The PDK used here is ASAP7 with modified .lib files: the timing, capacitance and power values were changed, while the .lef, .gds and wire RC files are unchanged. All results below are for the modified .lib, and differ from what the original PDK gives.

--- src/rtl/enemy_path_controller.sv ---
// Radial motion sequencer for one enemy slot: spawn, per-frame advance,
// escape at the playfield edge, and a timed explosion after a hit.
module enemy_path_controller #(
  parameter int MAX_DIST       = 208,
  parameter int EXPLODE_FRAMES = 8
) (
  input  logic       clk,
  input  logic       rst_n,
  input  logic       frame_tick,
  input  logic       spawn,
  input  logic [3:0] spawn_angle,
  input  logic [2:0] speed,
  input  logic       hit,
  output logic [7:0] distance,
  output logic [3:0] angle,
  output logic       active,
  output logic       exploding,
  output logic       killed,
  output logic       escaped,
  output logic       busy
);

  typedef enum logic [1:0] {
    IDLE    = 2'd0,
    MOVE    = 2'd1,
    EXPLODE = 2'd2
  } state_e;

  localparam logic [8:0] MaxDist   = 9'(MAX_DIST);
  localparam logic [3:0] ExpFrames = 4'(EXPLODE_FRAMES);

  state_e     state_q, state_d;
  logic [7:0] dist_q, dist_d;
  logic [3:0] angle_q, angle_d;
  logic [2:0] speed_q, speed_d;
  logic [3:0] cnt_q, cnt_d;
  logic       killed_q, killed_d;
  logic       escaped_q, escaped_d;
  logic [8:0] sum;

  // Full-width sum so an overshoot past the edge is seen, never wrapped.
  assign sum = {1'b0, dist_q} + {6'b0, speed_q};

  always_ff @(posedge clk) begin
    if (!rst_n) begin
      state_q   <= IDLE;
      dist_q    <= 8'd0;
      angle_q   <= 4'd0;
      speed_q   <= 3'd1;
      cnt_q     <= 4'd0;
      killed_q  <= 1'b0;
      escaped_q <= 1'b0;
    end else begin
      state_q   <= state_d;
      dist_q    <= dist_d;
      angle_q   <= angle_d;
      speed_q   <= speed_d;
      cnt_q     <= cnt_d;
      killed_q  <= killed_d;
      escaped_q <= escaped_d;
    end
  end

  always_comb begin
    state_d   = state_q;
    dist_d    = dist_q;
    angle_d   = angle_q;
    speed_d   = speed_q;
    cnt_d     = cnt_q;
    killed_d  = 1'b0;
    escaped_d = 1'b0;
    unique case (state_q)
      IDLE: begin
        if (spawn) begin
          state_d = MOVE;
          dist_d  = 8'd0;
          angle_d = spawn_angle;
          speed_d = (speed == 3'd0) ? 3'd1 : speed;
        end
      end
      MOVE: begin
        if (hit) begin
          state_d  = EXPLODE;
          killed_d = 1'b1;
          cnt_d    = ExpFrames;
        end else if (frame_tick) begin
          if (sum < MaxDist) begin
            dist_d = sum[7:0];
          end else begin
            state_d   = IDLE;
            dist_d    = 8'd0;
            escaped_d = 1'b1;
          end
        end
      end
      EXPLODE: begin
        if (frame_tick) begin
          if (cnt_q <= 4'd1) begin
            state_d = IDLE;
            dist_d  = 8'd0;
            cnt_d   = 4'd0;
          end else begin
            cnt_d = cnt_q - 4'd1;
          end
        end
      end
      default: begin
        state_d = IDLE;
        dist_d  = 8'd0;
      end
    endcase
  end

  always_comb begin
    distance  = dist_q;
    angle     = angle_q;
    active    = (state_q == MOVE);
    exploding = (state_q == EXPLODE);
    busy      = active | exploding;
    killed    = killed_q;
    escaped   = escaped_q;
  end

endmodule

--- config.mk ---
export PLATFORM = asap7
export DESIGN_NAME = enemy_path_controller
export DESIGN_NICKNAME = d
export VERILOG_FILES = /design/src/rtl/enemy_path_controller.sv
export SDC_FILE = /design/constraint.sdc
export NUM_CORES = 1
export LEC_CHECK = 0
export ABC_AREA = 1
export BUFFER_PORTS_ARGS = -buffer_cell BUFx4_ASAP7_75t_R
export CORE_MARGIN = 1
export CORE_UTILIZATION = 61
export CORNER = WC
export DETAILED_ROUTE_END_ITERATION = 6
export MAX_ROUTING_LAYER = M5
export PLACE_DENSITY = 0.87
export SLEW_MARGIN = 20
export SYNTH_ARGS = -nofsm -noshare
export SYNTH_HDL_FRONTEND = slang
export SYNTH_SLANG_ARGS = --single-unit
export WC_NLDM_LIB_FILES = /design/modified/asap7sc7p5t_AO_RVT_SS_nldm_211120.lib /design/modified/asap7sc7p5t_INVBUF_RVT_SS_nldm_220122.lib /design/modified/asap7sc7p5t_OA_RVT_SS_nldm_211120.lib /design/modified/asap7sc7p5t_SIMPLE_RVT_SS_nldm_211120.lib /design/modified/asap7sc7p5t_SEQ_RVT_SS_nldm_220123.lib
--- constraint.sdc ---
# times in ps, capacitances in fF
create_clock -name clk -period 510 [get_ports clk]
set_input_delay 102 -clock clk [delete_from_list [all_inputs] [get_ports clk]]
set_output_delay 102 -clock clk [all_outputs]
set_load 1 [all_outputs]
--- asap7_excerpts/config.mk ---
# From asap7/config.mk (excerpt)
# A value set with ?= is a default, which the design's own settings replace.
export DONT_USE_CELLS          = *x1p*_ASAP7* *xp*_ASAP7*
export DONT_USE_CELLS          += SDF* ICG*
export IO_PLACER_H             ?= M4
export IO_PLACER_V             ?= M5
export PLACE_DENSITY ?= 0.60
export MIN_ROUTING_LAYER       ?= M2
export MIN_CLK_ROUTING_LAYER   ?= M4
export MAX_ROUTING_LAYER       ?= M7
--- asap7_excerpts/tech.lef ---
# From asap7/lef/asap7_tech_1x_201209.lef (excerpt)
LAYER M1
  TYPE ROUTING ;
  DIRECTION VERTICAL ;
  PITCH 0.036 ;
  WIDTH 0.018 ;
END M1
LAYER M2
  TYPE ROUTING ;
  DIRECTION HORIZONTAL ;
  WIDTH 0.018 ;
  PITCH 0.045 0.036 ;
END M2
LAYER M3
  TYPE ROUTING ;
  DIRECTION VERTICAL ;
  PITCH 0.036 ;
  WIDTH 0.018 ;
END M3
LAYER M4
  TYPE ROUTING ;
  DIRECTION HORIZONTAL ;
  PITCH 0.048 ;
  WIDTH 0.024 ;
END M4
LAYER M5
  TYPE ROUTING ;
  DIRECTION VERTICAL ;
  PITCH 0.048 ;
  WIDTH 0.024 ;
END M5
LAYER M6
  TYPE ROUTING ;
  DIRECTION HORIZONTAL ;
  PITCH 0.064 ;
  WIDTH 0.032 ;
END M6
LAYER M7
  TYPE ROUTING ;
  DIRECTION VERTICAL ;
  PITCH 0.064 ;
  WIDTH 0.032 ;
  TYPE ROUTING ;
  DIRECTION VERTICAL ;
END M7
# From asap7/lef/asap7sc7p5t_28_R_1x_220121a.lef (excerpt)
SITE asap7sc7p5t
  CLASS CORE ;
  SIZE 0.054 BY 0.270 ;
END asap7sc7p5t
--- asap7_excerpts/setRC.tcl ---
# From asap7/setRC.tcl (excerpt)
# kohm/um and fF/um, for estimates until the routed wires are extracted.
set_layer_rc -layer M2 -resistance 4.62311E-02 -capacitance 1.84542E-01
set_layer_rc -layer M3 -resistance 3.63251E-02 -capacitance 1.53955E-01
set_layer_rc -layer M4 -resistance 2.03083E-02 -capacitance 1.89434E-01
set_layer_rc -layer M5 -resistance 1.93005E-02 -capacitance 1.71593E-01
set_layer_rc -layer M6 -resistance 1.18619E-02 -capacitance 1.76146E-01
set_layer_rc -layer M7 -resistance 1.25311E-02 -capacitance 1.47030E-01
set_wire_rc -signal -resistance 3.23151E-02 -capacitance 1.73323E-01
set_wire_rc -clock -resistance 5.13971E-02 -capacitance 1.44549E-01
--- asap7_excerpts/modified/cells.lib ---
/* modified .lib: these are not the original PDK's values */
/* An excerpt, not the whole library; the values are the modified ones that the flow read. Cells:
   for some kinds of gate, the type with the most total area after synthesis of run 1. It also
   covers part of the worst setup path after layout of run 1. Delay tables are given for some arcs
   of that path, cut to the rows and columns near its slews and loads. Further tables are examples,
   with their first few index points only. All files have the units and conditions of the first.
   Everything else is left out. */
/* /design/modified/asap7sc7p5t_AO_RVT_SS_nldm_211120.lib (modified) */
library (asap7sc7p5t_AO_RVT_SS_nldm_211120) {
  delay_model : table_lookup;
  capacitive_load_unit (1,ff);
  leakage_power_unit : "1pW";
  time_unit : "1ps";
  voltage_unit : "1V";
  nom_voltage : 0.63;
  lu_table_template (delay_template_7x7_x1) {
    variable_1 : input_net_transition;
    variable_2 : total_output_net_capacitance;
  }
  cell (AO21x1_ASAP7_75t_R) {
    area : 0.08748;
    leakage_power () {
      value : 2329.53;
    }
    pin (Y) {
      direction : output;
      function : "(A1 * A2) + (B)";
      timing () {
        related_pin : "A1";
        timing_sense : positive_unate;
        timing_type : combinational;
        cell_rise (delay_template_7x7_x1) {
          index_1 ("5, 10, 20");
          index_2 ("0.72, 1.44, 2.88");
          values ( \
            "22.8133, 27.6678, 36.6117", \
            "23.9807, 28.8381, 37.7807", \
            "26.2386, 31.0643, 40.0099" \
          );
        }
      }
    }
    pin (A1) {
      direction : input;
      capacitance : 0.730599;
    }
    pin (A2) {
      direction : input;
      capacitance : 0.750118;
    }
    pin (B) {
      direction : input;
      capacitance : 0.75138;
    }
  }
}
/* /design/modified/asap7sc7p5t_INVBUF_RVT_SS_nldm_220122.lib (modified) */
library (asap7sc7p5t_INVBUF_RVT_SS_nldm_211120) {
  lu_table_template (delay_template_7x7_x1) {
    variable_1 : input_net_transition;
    variable_2 : total_output_net_capacitance;
  }
  power_lut_template (power_template_7x7_x1) {
    variable_1 : input_transition_time;
    variable_2 : total_output_net_capacitance;
  }
  cell (BUFx12f_ASAP7_75t_R) {
    area : 0.26244;
    leakage_power () {
      value : 11089.1;
    }
    pin (Y) {
      direction : output;
      function : "A";
    }
    pin (A) {
      direction : input;
      capacitance : 2.15403;
    }
  }
  cell (BUFx4_ASAP7_75t_R) {
    area : 0.10206;
    pin (Y) {
      direction : output;
      function : "A";
      timing () {
        related_pin : "A";
        timing_sense : positive_unate;
        timing_type : combinational;
        cell_fall (delay_template_7x7_x1) {
          index_1 ("10, 20");
          index_2 ("2.88, 5.76");
          values ( \
            "24.3961, 27.6704", \
            "26.4606, 29.7409" \
          );
        }
      }
    }
    pin (A) {
      direction : input;
      capacitance : 0.506271;
    }
  }
  cell (INVx1_ASAP7_75t_R) {
    area : 0.04374;
    leakage_power () {
      value : 1230.45;
    }
    pin (Y) {
      direction : output;
      function : "!A";
      timing () {
        related_pin : "A";
        timing_sense : negative_unate;
        timing_type : combinational;
        cell_rise (delay_template_7x7_x1) {
          index_1 ("40, 80");
          index_2 ("1.44, 2.88, 5.76");
          values ( \
            "17.1688, 23.6197, 35.422", \
            "23.041, 31.9514, 45.1446" \
          );
        }
      }
      internal_power () {
        related_pin : "A";
        rise_power (power_template_7x7_x1) {
          index_1 ("5, 10, 20");
          index_2 ("0.72, 1.44");
          values ( \
            "0.111219, 0.112936", \
            "0.10804, 0.110487", \
            "0.104397, 0.106089" \
          );
        }
      }
    }
    pin (A) {
      direction : input;
      capacitance : 0.856574;
    }
  }
}
/* /design/modified/asap7sc7p5t_OA_RVT_SS_nldm_211120.lib (modified) */
library (asap7sc7p5t_OA_RVT_SS_nldm_211120) {
  lu_table_template (delay_template_7x7_x1) {
    variable_1 : input_net_transition;
    variable_2 : total_output_net_capacitance;
  }
  cell (OA211x2_ASAP7_75t_R) {
    area : 0.11664;
    leakage_power () {
      value : 2558.98;
    }
    pin (Y) {
      direction : output;
      function : "(A1 * B * C) + (A2 * B * C)";
      timing () {
        related_pin : "A1";
        timing_sense : positive_unate;
        timing_type : combinational;
        cell_rise (delay_template_7x7_x1) {
          index_1 ("5, 10, 20");
          index_2 ("1.44, 2.88, 5.76");
          values ( \
            "33.2938, 39.0354, 48.6463", \
            "34.5148, 40.2423, 49.8648", \
            "37.1208, 42.865, 52.4707" \
          );
        }
      }
    }
    pin (A1) {
      direction : input;
      capacitance : 0.552072;
    }
    pin (A2) {
      direction : input;
      capacitance : 0.587312;
    }
    pin (B) {
      direction : input;
      capacitance : 0.445229;
    }
    pin (C) {
      direction : input;
      capacitance : 0.45769;
    }
  }
}
/* /design/modified/asap7sc7p5t_SIMPLE_RVT_SS_nldm_211120.lib (modified) */
library (asap7sc7p5t_SIMPLE_RVT_SS_nldm_211120) {
  lu_table_template (delay_template_7x7_x1) {
    variable_1 : input_net_transition;
    variable_2 : total_output_net_capacitance;
  }
  power_lut_template (power_template_7x7_x1) {
    variable_1 : input_transition_time;
    variable_2 : total_output_net_capacitance;
  }
  cell (AND3x1_ASAP7_75t_R) {
    area : 0.08748;
    leakage_power () {
      value : 1764.13;
    }
    pin (Y) {
      direction : output;
      function : "(A * B * C)";
      timing () {
        related_pin : "A";
        timing_sense : positive_unate;
        timing_type : combinational;
        cell_rise (delay_template_7x7_x1) {
          index_1 ("5, 10, 20");
          index_2 ("0.72, 1.44");
          values ( \
            "18.7705, 22.1852", \
            "19.4791, 22.8736", \
            "21.1032, 24.5077" \
          );
        }
      }
    }
    pin (A) {
      direction : input;
      capacitance : 0.565128;
    }
    pin (B) {
      direction : input;
      capacitance : 0.526467;
    }
    pin (C) {
      direction : input;
      capacitance : 0.525653;
    }
  }
  cell (FAx1_ASAP7_75t_R) {
    area : 0.20412;
    leakage_power () {
      value : 4339.85;
    }
    pin (CON) {
      direction : output;
      function : "(!A * !B) + (!A * !CI) + (!B * !CI)";
      timing () {
        related_pin : "A";
        timing_sense : negative_unate;
        timing_type : combinational;
        cell_rise (delay_template_7x7_x1) {
          index_1 ("5, 10");
          index_2 ("0.72, 1.44");
          values ( \
            "29.8948, 39.4585", \
            "31.6411, 41.234" \
          );
        }
      }
    }
    pin (SN) {
      direction : output;
      function : "(A * B * !CI) + (A * !B * CI) + (!A * B * CI) + (!A * !B * !CI)";
    }
    pin (A) {
      direction : input;
      capacitance : 1.61416;
    }
    pin (B) {
      direction : input;
      capacitance : 1.76618;
    }
    pin (CI) {
      direction : input;
      capacitance : 1.34026;
    }
  }
  cell (NAND2x1_ASAP7_75t_R) {
    area : 0.08748;
    leakage_power () {
      value : 958.706;
    }
    pin (Y) {
      direction : output;
      function : "(!A) + (!B)";
      timing () {
        related_pin : "A";
        timing_sense : negative_unate;
        timing_type : combinational;
        cell_rise (delay_template_7x7_x1) {
          index_1 ("5, 10");
          index_2 ("0.72, 1.44, 2.88");
          values ( \
            "8.15195, 10.7368, 15.7976", \
            "9.04738, 11.6544, 16.7363" \
          );
        }
      }
    }
    pin (A) {
      direction : input;
      capacitance : 1.38735;
    }
    pin (B) {
      direction : input;
      capacitance : 1.38667;
    }
  }
  cell (NOR2x1_ASAP7_75t_R) {
    area : 0.08748;
    pin (Y) {
      direction : output;
      function : "(!A * !B)";
      timing () {
        related_pin : "B";
        timing_sense : negative_unate;
        timing_type : combinational;
        cell_fall (delay_template_7x7_x1) {
          index_1 ("40, 80");
          index_2 ("5.76, 11.52");
          values ( \
            "29.7885, 47.0998", \
            "39.3083, 56.6194" \
          );
        }
      }
    }
    pin (A) {
      direction : input;
      capacitance : 0.911999;
    }
    pin (B) {
      direction : input;
      capacitance : 0.926984;
    }
  }
  cell (NOR2x2_ASAP7_75t_R) {
    area : 0.1458;
    leakage_power () {
      value : 5112.56;
    }
    pin (Y) {
      direction : output;
      function : "(!A * !B)";
      internal_power () {
        related_pin : "B";
        rise_power (power_template_7x7_x1) {
          index_1 ("5, 10");
          index_2 ("1.44, 2.88, 5.76");
          values ( \
            "0.253406, 0.25691, 0.259304", \
            "0.248988, 0.253881, 0.257749" \
          );
        }
      }
    }
    pin (A) {
      direction : input;
      capacitance : 1.75583;
    }
    pin (B) {
      direction : input;
      capacitance : 1.8694;
    }
  }
  cell (OR2x4_ASAP7_75t_R) {
    area : 0.11664;
    pin (Y) {
      direction : output;
      function : "(A) + (B)";
      timing () {
        related_pin : "B";
        timing_sense : positive_unate;
        timing_type : combinational;
        cell_fall (delay_template_7x7_x1) {
          index_1 ("40, 80");
          index_2 ("2.88, 5.76, 11.52");
          values ( \
            "51.1922, 56.5564, 65.0797", \
            "61.8975, 67.2308, 75.7725" \
          );
        }
      }
    }
    pin (A) {
      direction : input;
      capacitance : 0.532185;
    }
    pin (B) {
      direction : input;
      capacitance : 0.549552;
    }
  }
  cell (OR4x2_ASAP7_75t_R) {
    area : 0.11664;
    leakage_power () {
      value : 2732.47;
    }
    pin (Y) {
      direction : output;
      function : "(A) + (B) + (C) + (D)";
    }
    pin (A) {
      direction : input;
      capacitance : 0.624218;
    }
    pin (B) {
      direction : input;
      capacitance : 0.573778;
    }
    pin (C) {
      direction : input;
      capacitance : 0.571097;
    }
    pin (D) {
      direction : input;
      capacitance : 0.591312;
    }
  }
  cell (XOR2x2_ASAP7_75t_R) {
    area : 0.16038;
    leakage_power () {
      value : 4081.5;
    }
    pin (Y) {
      direction : output;
      function : "(A * !B) + (!A * B)";
      timing () {
        related_pin : "A";
        timing_sense : positive_unate;
        timing_type : combinational;
        when : "!B";
        cell_rise (delay_template_7x7_x1) {
          index_1 ("5, 10");
          index_2 ("1.44, 2.88, 5.76");
          values ( \
            "17.8181, 21.1115, 26.786", \
            "18.6038, 21.8902, 27.5607" \
          );
        }
      }
    }
    pin (A) {
      direction : input;
      capacitance : 1.27088;
    }
    pin (B) {
      direction : input;
      capacitance : 1.35173;
    }
  }
}
/* /design/modified/asap7sc7p5t_SEQ_RVT_SS_nldm_220123.lib (modified) */
library (asap7sc7p5t_SEQ_RVT_SS_nldm_220123) {
  lu_table_template (delay_template_7x7) {
    variable_1 : input_net_transition;
    variable_2 : total_output_net_capacitance;
  }
  power_lut_template (passive_power_template_7x1) {
    variable_1 : input_transition_time;
  }
  cell (DFFHQNx1_ASAP7_75t_R) {
    area : 0.2916;
    leakage_power () {
      value : 4439.02;
    }
    pin (QN) {
      direction : output;
      function : "IQN";
      timing () {
        related_pin : "CLK";
        timing_sense : non_unate;
        timing_type : rising_edge;
        cell_fall (delay_template_7x7) {
          index_1 ("20, 40");
          index_2 ("5.76, 11.52");
          values ( \
            "81.5172, 103.626", \
            "86.3694, 108.518" \
          );
        }
      }
    }
    pin (CLK) {
      direction : input;
      capacitance : 0.504701;
      internal_power () {
        when : "(!D * !QN)";
        fall_power (passive_power_template_7x1) {
          index_1 ("5, 10, 20");
          values ( \
            "0.374581, 0.372835, 0.369435" \
          );
        }
      }
    }
    pin (D) {
      direction : input;
      capacitance : 0.59294;
    }
    ff (IQN,IQNN) {
      clocked_on : "CLK";
      next_state : "!D";
    }
  }
}
(results with the modified .lib)
Use of the excerpt's cells after synthesis of run 1:

Cells by type
* DFFHQNx1: count 23, area of all instances 6.707 µm²
* NOR2x2: count 17, area of all instances 2.479 µm²
* NOR2x1: count 24, area of all instances 2.100 µm²
* INVx1: count 31, area of all instances 1.356 µm²
* XOR2x2: count 8, area of all instances 1.283 µm²
* AND3x1: count 10, area of all instances 0.875 µm²
* AO21x1: count 10, area of all instances 0.875 µm²
* NAND2x1: count 8, area of all instances 0.700 µm²
* OA211x2: count 5, area of all instances 0.583 µm²
* OR4x2: count 5, area of all instances 0.583 µm²
* BUFx12f: count 1, area of all instances 0.262 µm²
* FAx1: count 1, area of all instances 0.204 µm²
* OR2x4: count 1, area of all instances 0.117 µm²
* other types (17): count 37, area of all instances 4.024 µm²
* all cells: count 181, area of all instances 22.147 µm²

Worst setup path after layout of run 1, arc by arc:

With extracted wires. A load is pins plus wire; the timer also models wire resistance, so a delay can differ from the table's value at that load.

* path type: register to output
* launch clock arrival: 41.7 ps

Arc by arc
* DFFHQNx1: pins CLK->QN, edges rise->fall, wire delay to the input 0.0 ps, slew at the input 37.0 ps, fanout 7, load 5.83 fF, arc delay 85.6 ps, output arrival 127.3 ps
* INVx1: pins A->Y, edges fall->rise, wire delay to the input 0.7 ps, slew at the input 60.0 ps, fanout 6, load 4.28 fF, arc delay 33.7 ps, output arrival 161.8 ps
* NOR2x1: pins B->Y, edges rise->fall, wire delay to the input 0.3 ps, slew at the input 47.7 ps, fanout 11, load 7.39 fF, arc delay 35.9 ps, output arrival 197.9 ps
* OR2x4: pins B->Y, edges fall->fall, wire delay to the input 1.2 ps, slew at the input 57.1 ps, fanout 1, load 0.60 fF, arc delay 51.5 ps, output arrival 250.6 ps
* BUFx4: pins A->Y, edges fall->fall, wire delay to the input 0.0 ps, slew at the input 16.4 ps, fanout 1, load 1.18 fF, arc delay 23.8 ps, output arrival 274.4 ps

* arrival: 274.6 ps
* data required time: 408.0 ps
* setup slack: 133.4 ps

(results with the modified .lib)
==> impl_metrics.env, run 1 <==
export IMPL_initial_core_util_pct=62.2
export IMPL_irDropWorstVdd_v=0.00170
export IMPL_finalMaxSlewViolations=0
export IMPL_cts_max_level=1
export IMPL_fin_skew_ps=4.44
export IMPL_yosysMostFrequentCell="INVx1"
export IMPL_cts_buffers=3
export IMPL_yosysUniqueCellTypes=30
export IMPL_cts_buffer_depth=2
export IMPL_synth_main_ff_cell="DFFHQNx1"
export IMPL_die_area_um2=64.4
export IMPL_route_m4_wl_um=22
export IMPL_syn_inst=181
export IMPL_tritoncts="built"
export IMPL_finalCoreUtilization_pct=73.0
export IMPL_clk_transition_reported_paths_ps=37
export IMPL_final_setup_worst_slack_ps=133
export IMPL_rows=22
export IMPL_hold_violations=0
export IMPL_power_density_mw_per_mm2=4800
export IMPL_hpwl_um=302
export IMPL_yosys_area_top_type_share_pct=30.3
export IMPL_outcome="completed"
export IMPL_route_m3_wl_um=198
export IMPL_drtIter0Drc=17
export IMPL_num_vias=1466
export IMPL_period_share_pct=73.8
export IMPL_dr_pass1_iters=3
export IMPL_fin_crit_ps=377
export IMPL_syn_area_um2=22.1
export IMPL_setup_tns_ps=0
export IMPL_fmax_mhz=2660
export IMPL_port_buffers=28
export IMPL_ys_seq_elements=23
export IMPL_path_class="register to primary output"
export IMPL_internal_power_w=0.0000711
export IMPL_cts_resized=0
export IMPL_clkSinkCount=23
export IMPL_ff2ff_path_depth=10
export IMPL_avgViaCountPerCell=5.82
export IMPL_synth_warnings=1
export IMPL_combPwrFrac_pct=45.5
export IMPL_post_cts_setup_buffer_count=0
export IMPL_placeableCoreArea_um2=35.6
export IMPL_worst_pin_slew_ps=102
export IMPL_die_y_um=8.03
export IMPL_grt_pass1_vias=1535
export IMPL_clockPowerShare_pct=15.2
export IMPL_swShare_pct=42.6
export IMPL_drive_above_1_share_pct=40.9
export IMPL_setup_viol=0
export IMPL_rsz0062_at_grt="no"
export IMPL_worstPathRequired_ps=408
export IMPL_grt_pass1_wl_um=640
export IMPL_whs_path_depth=1
export IMPL_timing_hold_ws_ps=76.9
export IMPL_gp_congestion=0.554
export IMPL_ant_nets=0
export IMPL_relSlewSlack_pct=68.3
export IMPL_maxCapViolations=0
export IMPL_synth_largest_area_cell="DFFHQNx1"
export IMPL_critPathArrivalTime_ps=275
export IMPL_die_w_um=8.03
export IMPL_min_path_type="register to register"
export IMPL_synth_avg_cell_area_um2=0.122
export IMPL_drc=0
export IMPL_num_io_pins=29
export IMPL_yosysSeqAreaShare_pct=30.3
export IMPL_pre_cts_ws_ps=182
export IMPL_diodes=0
export IMPL_final_nets=222
export IMPL_area_growth_pct=17.3
export IMPL_p_sw_w=0.0000532
export IMPL_grt_ovfl_total=0
export IMPL_clockRootBuffer="BUFx2"
export IMPL_grt_total_usage_pct=9.74
export IMPL_crit_path_max_fanout=11
export IMPL_clk_latency_ps=42
export IMPL_cellLeakagePower_nw=448
export IMPL_async_flop_share_pct=0
export IMPL_startpoint_type="register"
export IMPL_grt_max_degree=17
export IMPL_m2_length_um=132
export IMPL_avgRoutedWirePerCell_um=1.44
export IMPL_syn_nets=194
export IMPL_postCtsHoldBufs=0
export IMPL_worstSetupEndpointType="primary output"
export IMPL_synthTopCellsByArea="DFFHQNx1, NOR2x2, NOR2x1"
export IMPL_synth_common_cells="INVx1, NOR2x1, DFFHQNx1"
export IMPL_p_seq_share_pct=39.3
export IMPL_drt_total_wl_um=363
==> routing by layer <==
| metal | global-route usage, % | up-vias | share of wire [%] |
|---|---|---|---|
| M1 | - | 623 | - |
| M5 | 2.38 | 0 | 2.8 |
| M7 | - | - | 0 |
| M4 | 1.95 | 16 | 6.1 |
| M6 | - | 0 | 0 |
| M3 | 16.9 | 64 | 55 |
| M2 | 14.8 | 763 | 36 |
==> registers in the layout (all words and copies together), names as in the netlist <==
name and count:
distance 8, angle 4, cnt_q 4, speed_q 3, state_q 2, escaped 1
killed 1
==> cell type report <==
| cell class | instances | area [um^2] |
|---|---|---|
| timing repair buffer | 28 | 2.86 |
| multi-input combinational | 118 | 13.2 |
| fill | 196 | 9.62 |
| clock buffer | 4 | 0.321 |
| tap | 44 | 1.28 |
| sequential | 23 | 6.71 |
| inverter | 35 | 1.62 |
==> placed cells by master (no fill, tap or decap), types with 5 or more instances in the layout <==
cell and count:
AO21x1 10, OA211x2 5, INVx1 31, AND3x1 10
NOR2x2 17, OR4x2 5, NOR2x1 24, XOR2x2 8
AND2x2 5, NAND2x1 8, DFFHQNx1 23, BUFx4 29
AND4x1 7
==> power groups by stage <==
stage	Combinational (W)	Clock, W	Sequential (W)
2_1_floorplan	0.0000501	0	0.0000492
3_3_place_gp	0.0000560	0	0.0000503
3_5_place_dp	0.0000570	0	0.0000505
4_1_cts	0.0000572	0.0000192	0.0000491
5_1_grt	0.0000595	0.0000205	0.0000494
6_report	0.0000568	0.0000189	0.0000491
==> through the flow <==
stage	area (um^2)	std cells	total power, W
after floorplan	22.1	181	0.0000993
after global placement	25.7	248	0.000106
after detailed placement	25.7	248	0.000107
after CTS	26.0	252	0.000126
after global routing	26.0	252	0.000129
final	26.0	252	0.000125
==> cell families after synthesis <==
logic type | count (synthesis) | synth area share [%]
compound gates | 24 | 11.5
xor+xnor | 9 | 6.52
fa+ha+maj | 1 | 0.922
buf+inv | 40 | 10.1
flops | 23 | 30.3
simple gates | 84 | 40.7
==> critical path, cell delays in order (launching register included) <==
cell and delay [ps]:
DFFHQNx1 86, INVx1 34, NOR2x1 36, OR2x4 52, BUFx4 24
==> worst paths after layout <==
kind | from | end | slack, ps
setup / recovery | state_q[1] | busy | 133
hold / removal | cnt_q[1] | cnt_q[1] | 77
setup reg to reg | distance[1] | distance[5] | 185
hold reg to reg | cnt_q[1] | cnt_q[1] | 77
(Power assumes the default switching activity.)
==> run 2, diff against run 1 <==
--- a/config.mk
+++ b/config.mk
@@ -8,11 +8,11 @@
 export ABC_AREA = 1
 export BUFFER_PORTS_ARGS = -buffer_cell BUFx4_ASAP7_75t_R
 export CORE_MARGIN = 1
-export CORE_UTILIZATION = 61
+export CORE_UTILIZATION = 56
 export CORNER = WC
 export DETAILED_ROUTE_END_ITERATION = 6
 export MAX_ROUTING_LAYER = M5
-export PLACE_DENSITY = 0.87
+export PLACE_DENSITY = 0.81
 export SLEW_MARGIN = 20
 export SYNTH_ARGS = -nofsm -noshare
 export SYNTH_HDL_FRONTEND = slang
==> constraint.sdc (replaced) <==
# times in ps, capacitances in fF
create_clock -name clk -period 385 [get_ports clk]
set_input_delay 77 -clock clk [delete_from_list [all_inputs] [get_ports clk]]
set_output_delay 77 -clock clk [all_outputs]
set_load 1 [all_outputs]
(results with the modified .lib)
==> run 2 against run 1 <==
Via count up 0.27%. Total power up 33%. Setup slack worse by 71 ps. Clock power up 33%. Non-clock buffer count up 1. Worst hold slack worse by 23 ps. Sequential share of layout area down 0.072 points. Count of clock-buffer cells in the layout unchanged. Largest power group unchanged. Highest routed layer unchanged.
==> impl_metrics.env, run 2 (synthesis gave the netlist of run 1 again) <==
export IMPL_grt_pass1_vias=1511
export IMPL_layout_commonest_cell="INVx1"
export IMPL_relSlewSlack_pct=66.6
export IMPL_drt_total_wl_um=350
export IMPL_grt_max_degree=17
export IMPL_drtIter0Drc=8
export IMPL_die_y_um=8.29
export IMPL_cts_resized=0
export IMPL_ant_nets=0
export IMPL_fin_skew_ps=4.78
export IMPL_outcome="completed"
export IMPL_rsz0062_at_grt="no"
export IMPL_cts_buffer_depth=2
export IMPL_setup_viol=0
export IMPL_avgRoutedWirePerCell_um=1.38
export IMPL_gp_congestion=0.553
export IMPL_design_power_total_w=0.000166
export IMPL_clkSinkCount=23
export IMPL_tritoncts="built"
export IMPL_clk_latency_ps=43
export IMPL_path_class="register to primary output"
export IMPL_min_path_type="input port to register"
export IMPL_swShare_pct=42.7
export IMPL_final_cell_mix="INVx1, BUFx4, NOR2x1"
export IMPL_finalCoreUtilization_pct=70.6
export IMPL_rows=22
export IMPL_worst_pin_slew_ps=107
export IMPL_dr_pass1_iters=2
export IMPL_cellLeakagePower_nw=449
export IMPL_num_vias=1470
export IMPL_p_sw_w=0.0000706
export IMPL_pre_cts_ws_ps=69.0
export IMPL_drive_above_1_share_pct=41.1
export IMPL_setup_tns_ps=0
export IMPL_clockPowerShare_pct=15.2
export IMPL_fin_crit_ps=323
export IMPL_area_growth_pct=17.6
export IMPL_diodes=0
export IMPL_die_area_um2=68.7
export IMPL_num_io_pins=29
export IMPL_internal_power_w=0.0000944
export IMPL_worstPathRequired_ps=308
export IMPL_final_nets=223
export IMPL_irDropWorstVdd_v=0.00234
export IMPL_startpoint_type="register"
export IMPL_die_w_um=8.29
export IMPL_grt_ovfl_total=0
export IMPL_crit_path_max_fanout=7
export IMPL_maxCapViolations=0
export IMPL_hpwl_um=284
export IMPL_cts_max_level=1
export IMPL_worstSetupEndpointType="primary output"
export IMPL_finalMaxSlewViolations=0
export IMPL_hold_violations=0
export IMPL_period_share_pct=83.8
export IMPL_clockRootBuffer="BUFx2"
export IMPL_critPathArrivalTime_ps=246
export IMPL_grt_pass1_wl_um=616
export IMPL_power_density_mw_per_mm2=6350
export IMPL_p_seq_share_pct=39.2
export IMPL_initial_core_util_pct=60.0
export IMPL_final_setup_worst_slack_ps=62.4
export IMPL_placeableCoreArea_um2=36.9
export IMPL_fmax_mhz=3100
export IMPL_grt_total_usage_pct=9.11
export IMPL_cts_buffers=3
export IMPL_post_cts_setup_buffer_count=0
export IMPL_avgViaCountPerCell=5.81
export IMPL_combPwrFrac_pct=45.6
export IMPL_largest_register_ffs=8
export IMPL_postCtsHoldBufs=0
export IMPL_clk_transition_reported_paths_ps=38
export IMPL_drc=0
export IMPL_port_buffers=28
==> run 2: area by class of cell <==
| cell class | instances | area, um^2 |
|---|---|---|
| clock buffer | 4 | 0.321 |
| inverter | 35 | 1.62 |
| fill | 206 | 10.8 |
| tap | 44 | 1.28 |
| sequential | 23 | 6.71 |
| multi-input combinational | 118 | 13.2 |
| timing repair buffer | 29 | 2.93 |
==> run 2: layer usage <==
metal	wire (um)	GRT usage, %	vias to the layer above	share of wire [%]
M7	0	-	-	0
M6	0	-	0	0
M5	9	2.30	0	2.6
M4	22	2.19	13	6.3
M3	175	14.5	55	50
M2	143	14.9	777	41
M1	-	-	625	-
==> run 2: worst max-delay path, stage by stage, from the launching register on <==
cell	delay, ps
DFFHQNx1	85
INVx1	34
NOR2x1	17
OR2x4	42
BUFx4	24
==> run 2: power by group through the flow <==
stage                     Clock (W)  Combinational, W  Sequential (W)
after global placement            0         0.0000750       0.0000665
final                     0.0000251         0.0000755       0.0000649
after detailed placement          0         0.0000759       0.0000668
after floorplan                   0         0.0000662       0.0000652
after CTS                 0.0000260         0.0000762       0.0000649
after global routing      0.0000277         0.0000793       0.0000653
==> run 2: worst paths after layout <==
path	slack [ps]	depth (start not counted)	endpoint	start
hold reg to reg	78	1	cnt_q[1]	cnt_q[1]
hold / removal	54	2	killed	hit
setup reg to reg	67	10	distance[6]	distance[1]
setup / recovery	62	4	busy	state_q[1]
==> run 2: stage by stage <==
stage | hold WS, ps | instance area, um^2 | instances
after CTS | 52.0 | 26.1 | 253
after floorplan | 73.1 | 22.1 | 181
after global placement | 75.7 | 25.7 | 249
after global routing | 50.5 | 26.1 | 253
final | 54.3 | 26.1 | 253
after detailed placement | 78.2 | 25.7 | 249
==> run 3, diff against run 2 <==
--- a/config.mk
+++ b/config.mk
@@ -5,7 +5,7 @@
 export SDC_FILE = /design/constraint.sdc
 export NUM_CORES = 1
 export LEC_CHECK = 0
-export ABC_AREA = 1
+export ABC_AREA = 0
 export BUFFER_PORTS_ARGS = -buffer_cell BUFx4_ASAP7_75t_R
 export CORE_MARGIN = 1
 export CORE_UTILIZATION = 56
==> constraint.sdc (replaced) <==
# times in ps, capacitances in fF
create_clock -name clk -period 335 [get_ports clk]
set_input_delay 67 -clock clk [delete_from_list [all_inputs] [get_ports clk]]
set_output_delay 67 -clock clk [all_outputs]
set_load 1 [all_outputs]
(results with the modified .lib)
==> run 3 against run 2 <==
The run now ends with setup timing unresolved. Core utilization grew 6.2 points. Routed wire length rose by 19%. Cell count is 13% higher. Sequential cell count did not move. Global-route usage up 1.6 points. Sequential power fell by 5.5%. Critical path type is now register to register. Critical endpoint is now distance[4]. Largest cell class unchanged. Highest routed layer unchanged.
==> impl_metrics.env, run 3 <==
export IMPL_irDropWorstVdd_v=0.00249
export IMPL_ant_nets=0
export IMPL_grt_max_degree=16
export IMPL_clkSinkCount=23
export IMPL_synthTopCellsByArea="DFFHQNx1, OR3x1, OA211x2"
export IMPL_maxCapViolations=0
export IMPL_drive_above_1_share_pct=48.5
export IMPL_fin_crit_ps=367
export IMPL_synth_common_cells="INVx1, DFFHQNx1, OR3x1"
export IMPL_path_class="register to register"
export IMPL_min_path_type="input port to register"
export IMPL_worst_pin_slew_ps=90.4
export IMPL_drc=0
export IMPL_final_nets=255
export IMPL_die_y_um=8.11
export IMPL_pre_cts_ws_ps=-30.8
export IMPL_clk_latency_ps=43
export IMPL_gp_congestion=0.574
export IMPL_cts_resized=0
export IMPL_tritoncts="built"
export IMPL_final_setup_worst_slack_ps=-31.6
export IMPL_m2_usage_pct=17.8
export IMPL_setup_viol=8
export IMPL_busiest_layer="M3"
export IMPL_power_density_mw_per_mm2=5250
export IMPL_cts_buffer_depth=2
export IMPL_rows=22
export IMPL_grt_ovfl_total=0
export IMPL_postCtsHoldBufs=0
export IMPL_async_flop_share_pct=0
export IMPL_worstPathRequired_ps=364
export IMPL_syn_inst=176
export IMPL_num_io_pins=29
export IMPL_fin_skew_ps=4.59
export IMPL_placeableCoreArea_um2=35.9
export IMPL_fin_area_um2=27.6
export IMPL_largest_register_ffs=8
export IMPL_crit_path_max_fanout=4
export IMPL_yosysSeqAreaShare_pct=32.1
export IMPL_violations="setup timing"
export IMPL_clockRootBuffer="BUFx2"
export IMPL_place_area_um2=27.0
export IMPL_route_m3_wl_um=214
export IMPL_ys_seq_elements=23
export IMPL_route_m4_wl_um=29
export IMPL_period_share_pct=109
export IMPL_synth_avg_cell_area_um2=0.119
export IMPL_use_m3_pct=17.8
export IMPL_avgRoutedWirePerCell_um=1.46
export IMPL_synth_largest_area_cell="DFFHQNx1"
export IMPL_drt_total_wl_um=415
export IMPL_syn_area_um2=20.9
export IMPL_critPathArrivalTime_ps=396
export IMPL_yosysMostFrequentCell="INVx1"
export IMPL_fmax_mhz=2730
export IMPL_port_buffers=28
export IMPL_hold_violations=0
export IMPL_clk_transition_reported_paths_ps=40
export IMPL_outcome="finished with violations"
export IMPL_finalMaxSlewViolations=0
export IMPL_m4_usage_pct=2.31
export IMPL_cellLeakagePower_nw=486
export IMPL_dr_pass1_iters=2
export IMPL_relSlewSlack_pct=71.7
export IMPL_layout_commonest_cell="BUFx2"
export IMPL_drtIter0Drc=37
export IMPL_synth_warnings=1
export IMPL_cts_buffers=3
export IMPL_synth_main_ff_cell="DFFHQNx1"
export IMPL_num_vias=1725
export IMPL_m2_length_um=162
export IMPL_die_area_um2=65.8
export IMPL_area_growth_pct=32.0
export IMPL_die_w_um=8.11
export IMPL_yosysUniqueCellTypes=38
export IMPL_diodes=0
export IMPL_yosys_area_top_type_share_pct=32.1
export IMPL_syn_nets=189
export IMPL_grt_total_usage_pct=10.7
export IMPL_hpwl_um=335
export IMPL_rsz0062_at_grt="yes"
export IMPL_grt_pass1_vias=1716
export IMPL_cts_max_level=1
export IMPL_final_cell_mix="BUFx2, BUFx4, INVx1"
export IMPL_worstSetupEndpointType="register"
export IMPL_startpoint_type="register"
export IMPL_grt_pass1_wl_um=718
export IMPL_initial_core_util_pct=58.2
export IMPL_avgViaCountPerCell=6.05
-- run 3: what timing repair did --
item	CTS	global route
gates cloned	0	0
endpoints found under the setup margin	8	8
setup buffers	2	2
pin swaps	3	4
hold endpoints to repair	0	0
-- run 3: final cells by class --
class / instances / area, um^2
multi-input cells: 115 / 11.9
fillers: 176 / 8.33
flip-flops and latches: 23 / 6.71
repair buffers: 72 / 6.20
well taps: 44 / 1.28
inverters: 27 / 1.21
clock buffers: 4 / 0.321
-- run 3: cells by family after synthesis --
kind of cell	Yosys count	synth area share [%]
AOI/OAI and AO/OA	40	21.8
and+or+nand+nor	69	30.3
buffers and inverters	38	11.1
adders and majority gates	2	1.60
DFF	23	32.1
xor gates and xnor gates	4	3.07
-- run 3: layer usage --
layer / share of wire [%] / vias to the layer above
M2: 39 / 899
M4: 7.0 / 15
M7: 0 / -
M5: 1.9 / 0
M6: 0 / 0
M3: 52 / 82
M1: - / 729
-- run 3: through the flow --
step                      instances  util [%]  hold slack [ps]  setup TNS [ps]  power, W
after global placement          277      75.1             74.6            -161  0.000115
after CTS                       283      76.4             51.3            -187  0.000145
after global routing            285      76.8             51.0            -259  0.000149
after floorplan                 176         -             71.0            -220  0.000101
after detailed placement        277      75.1             75.1            -189  0.000117
final                           285      76.8             51.1            -193  0.000145
-- run 3: worst paths after layout --
path,from,end,slack [ps],cells after the start
setup / recovery,distance[0],distance[4],-32,10
hold / removal,rst_n,distance[5],51,2
setup reg to reg,distance[0],distance[4],-32,10
hold reg to reg,distance[7],escaped,74,2
-- run 3: worst max-delay path, stage by stage (launching register included) --
cell and delay, ps:
DFFHQNx1 64, NOR2x1 18, FAx1 29, BUFx3 21
MAJx2 41, OR3x1 40, AND3x1 16, AO221x1 52
BUFx3 25, AO21x1 35, NAND2x1 10
-- run 3: where the power goes --
part           internal, W  switching, W  total (W)
registers        0.0000584    0.00000287  0.0000613
logic            0.0000242     0.0000294  0.0000540
clock network   0.00000846     0.0000210  0.0000295
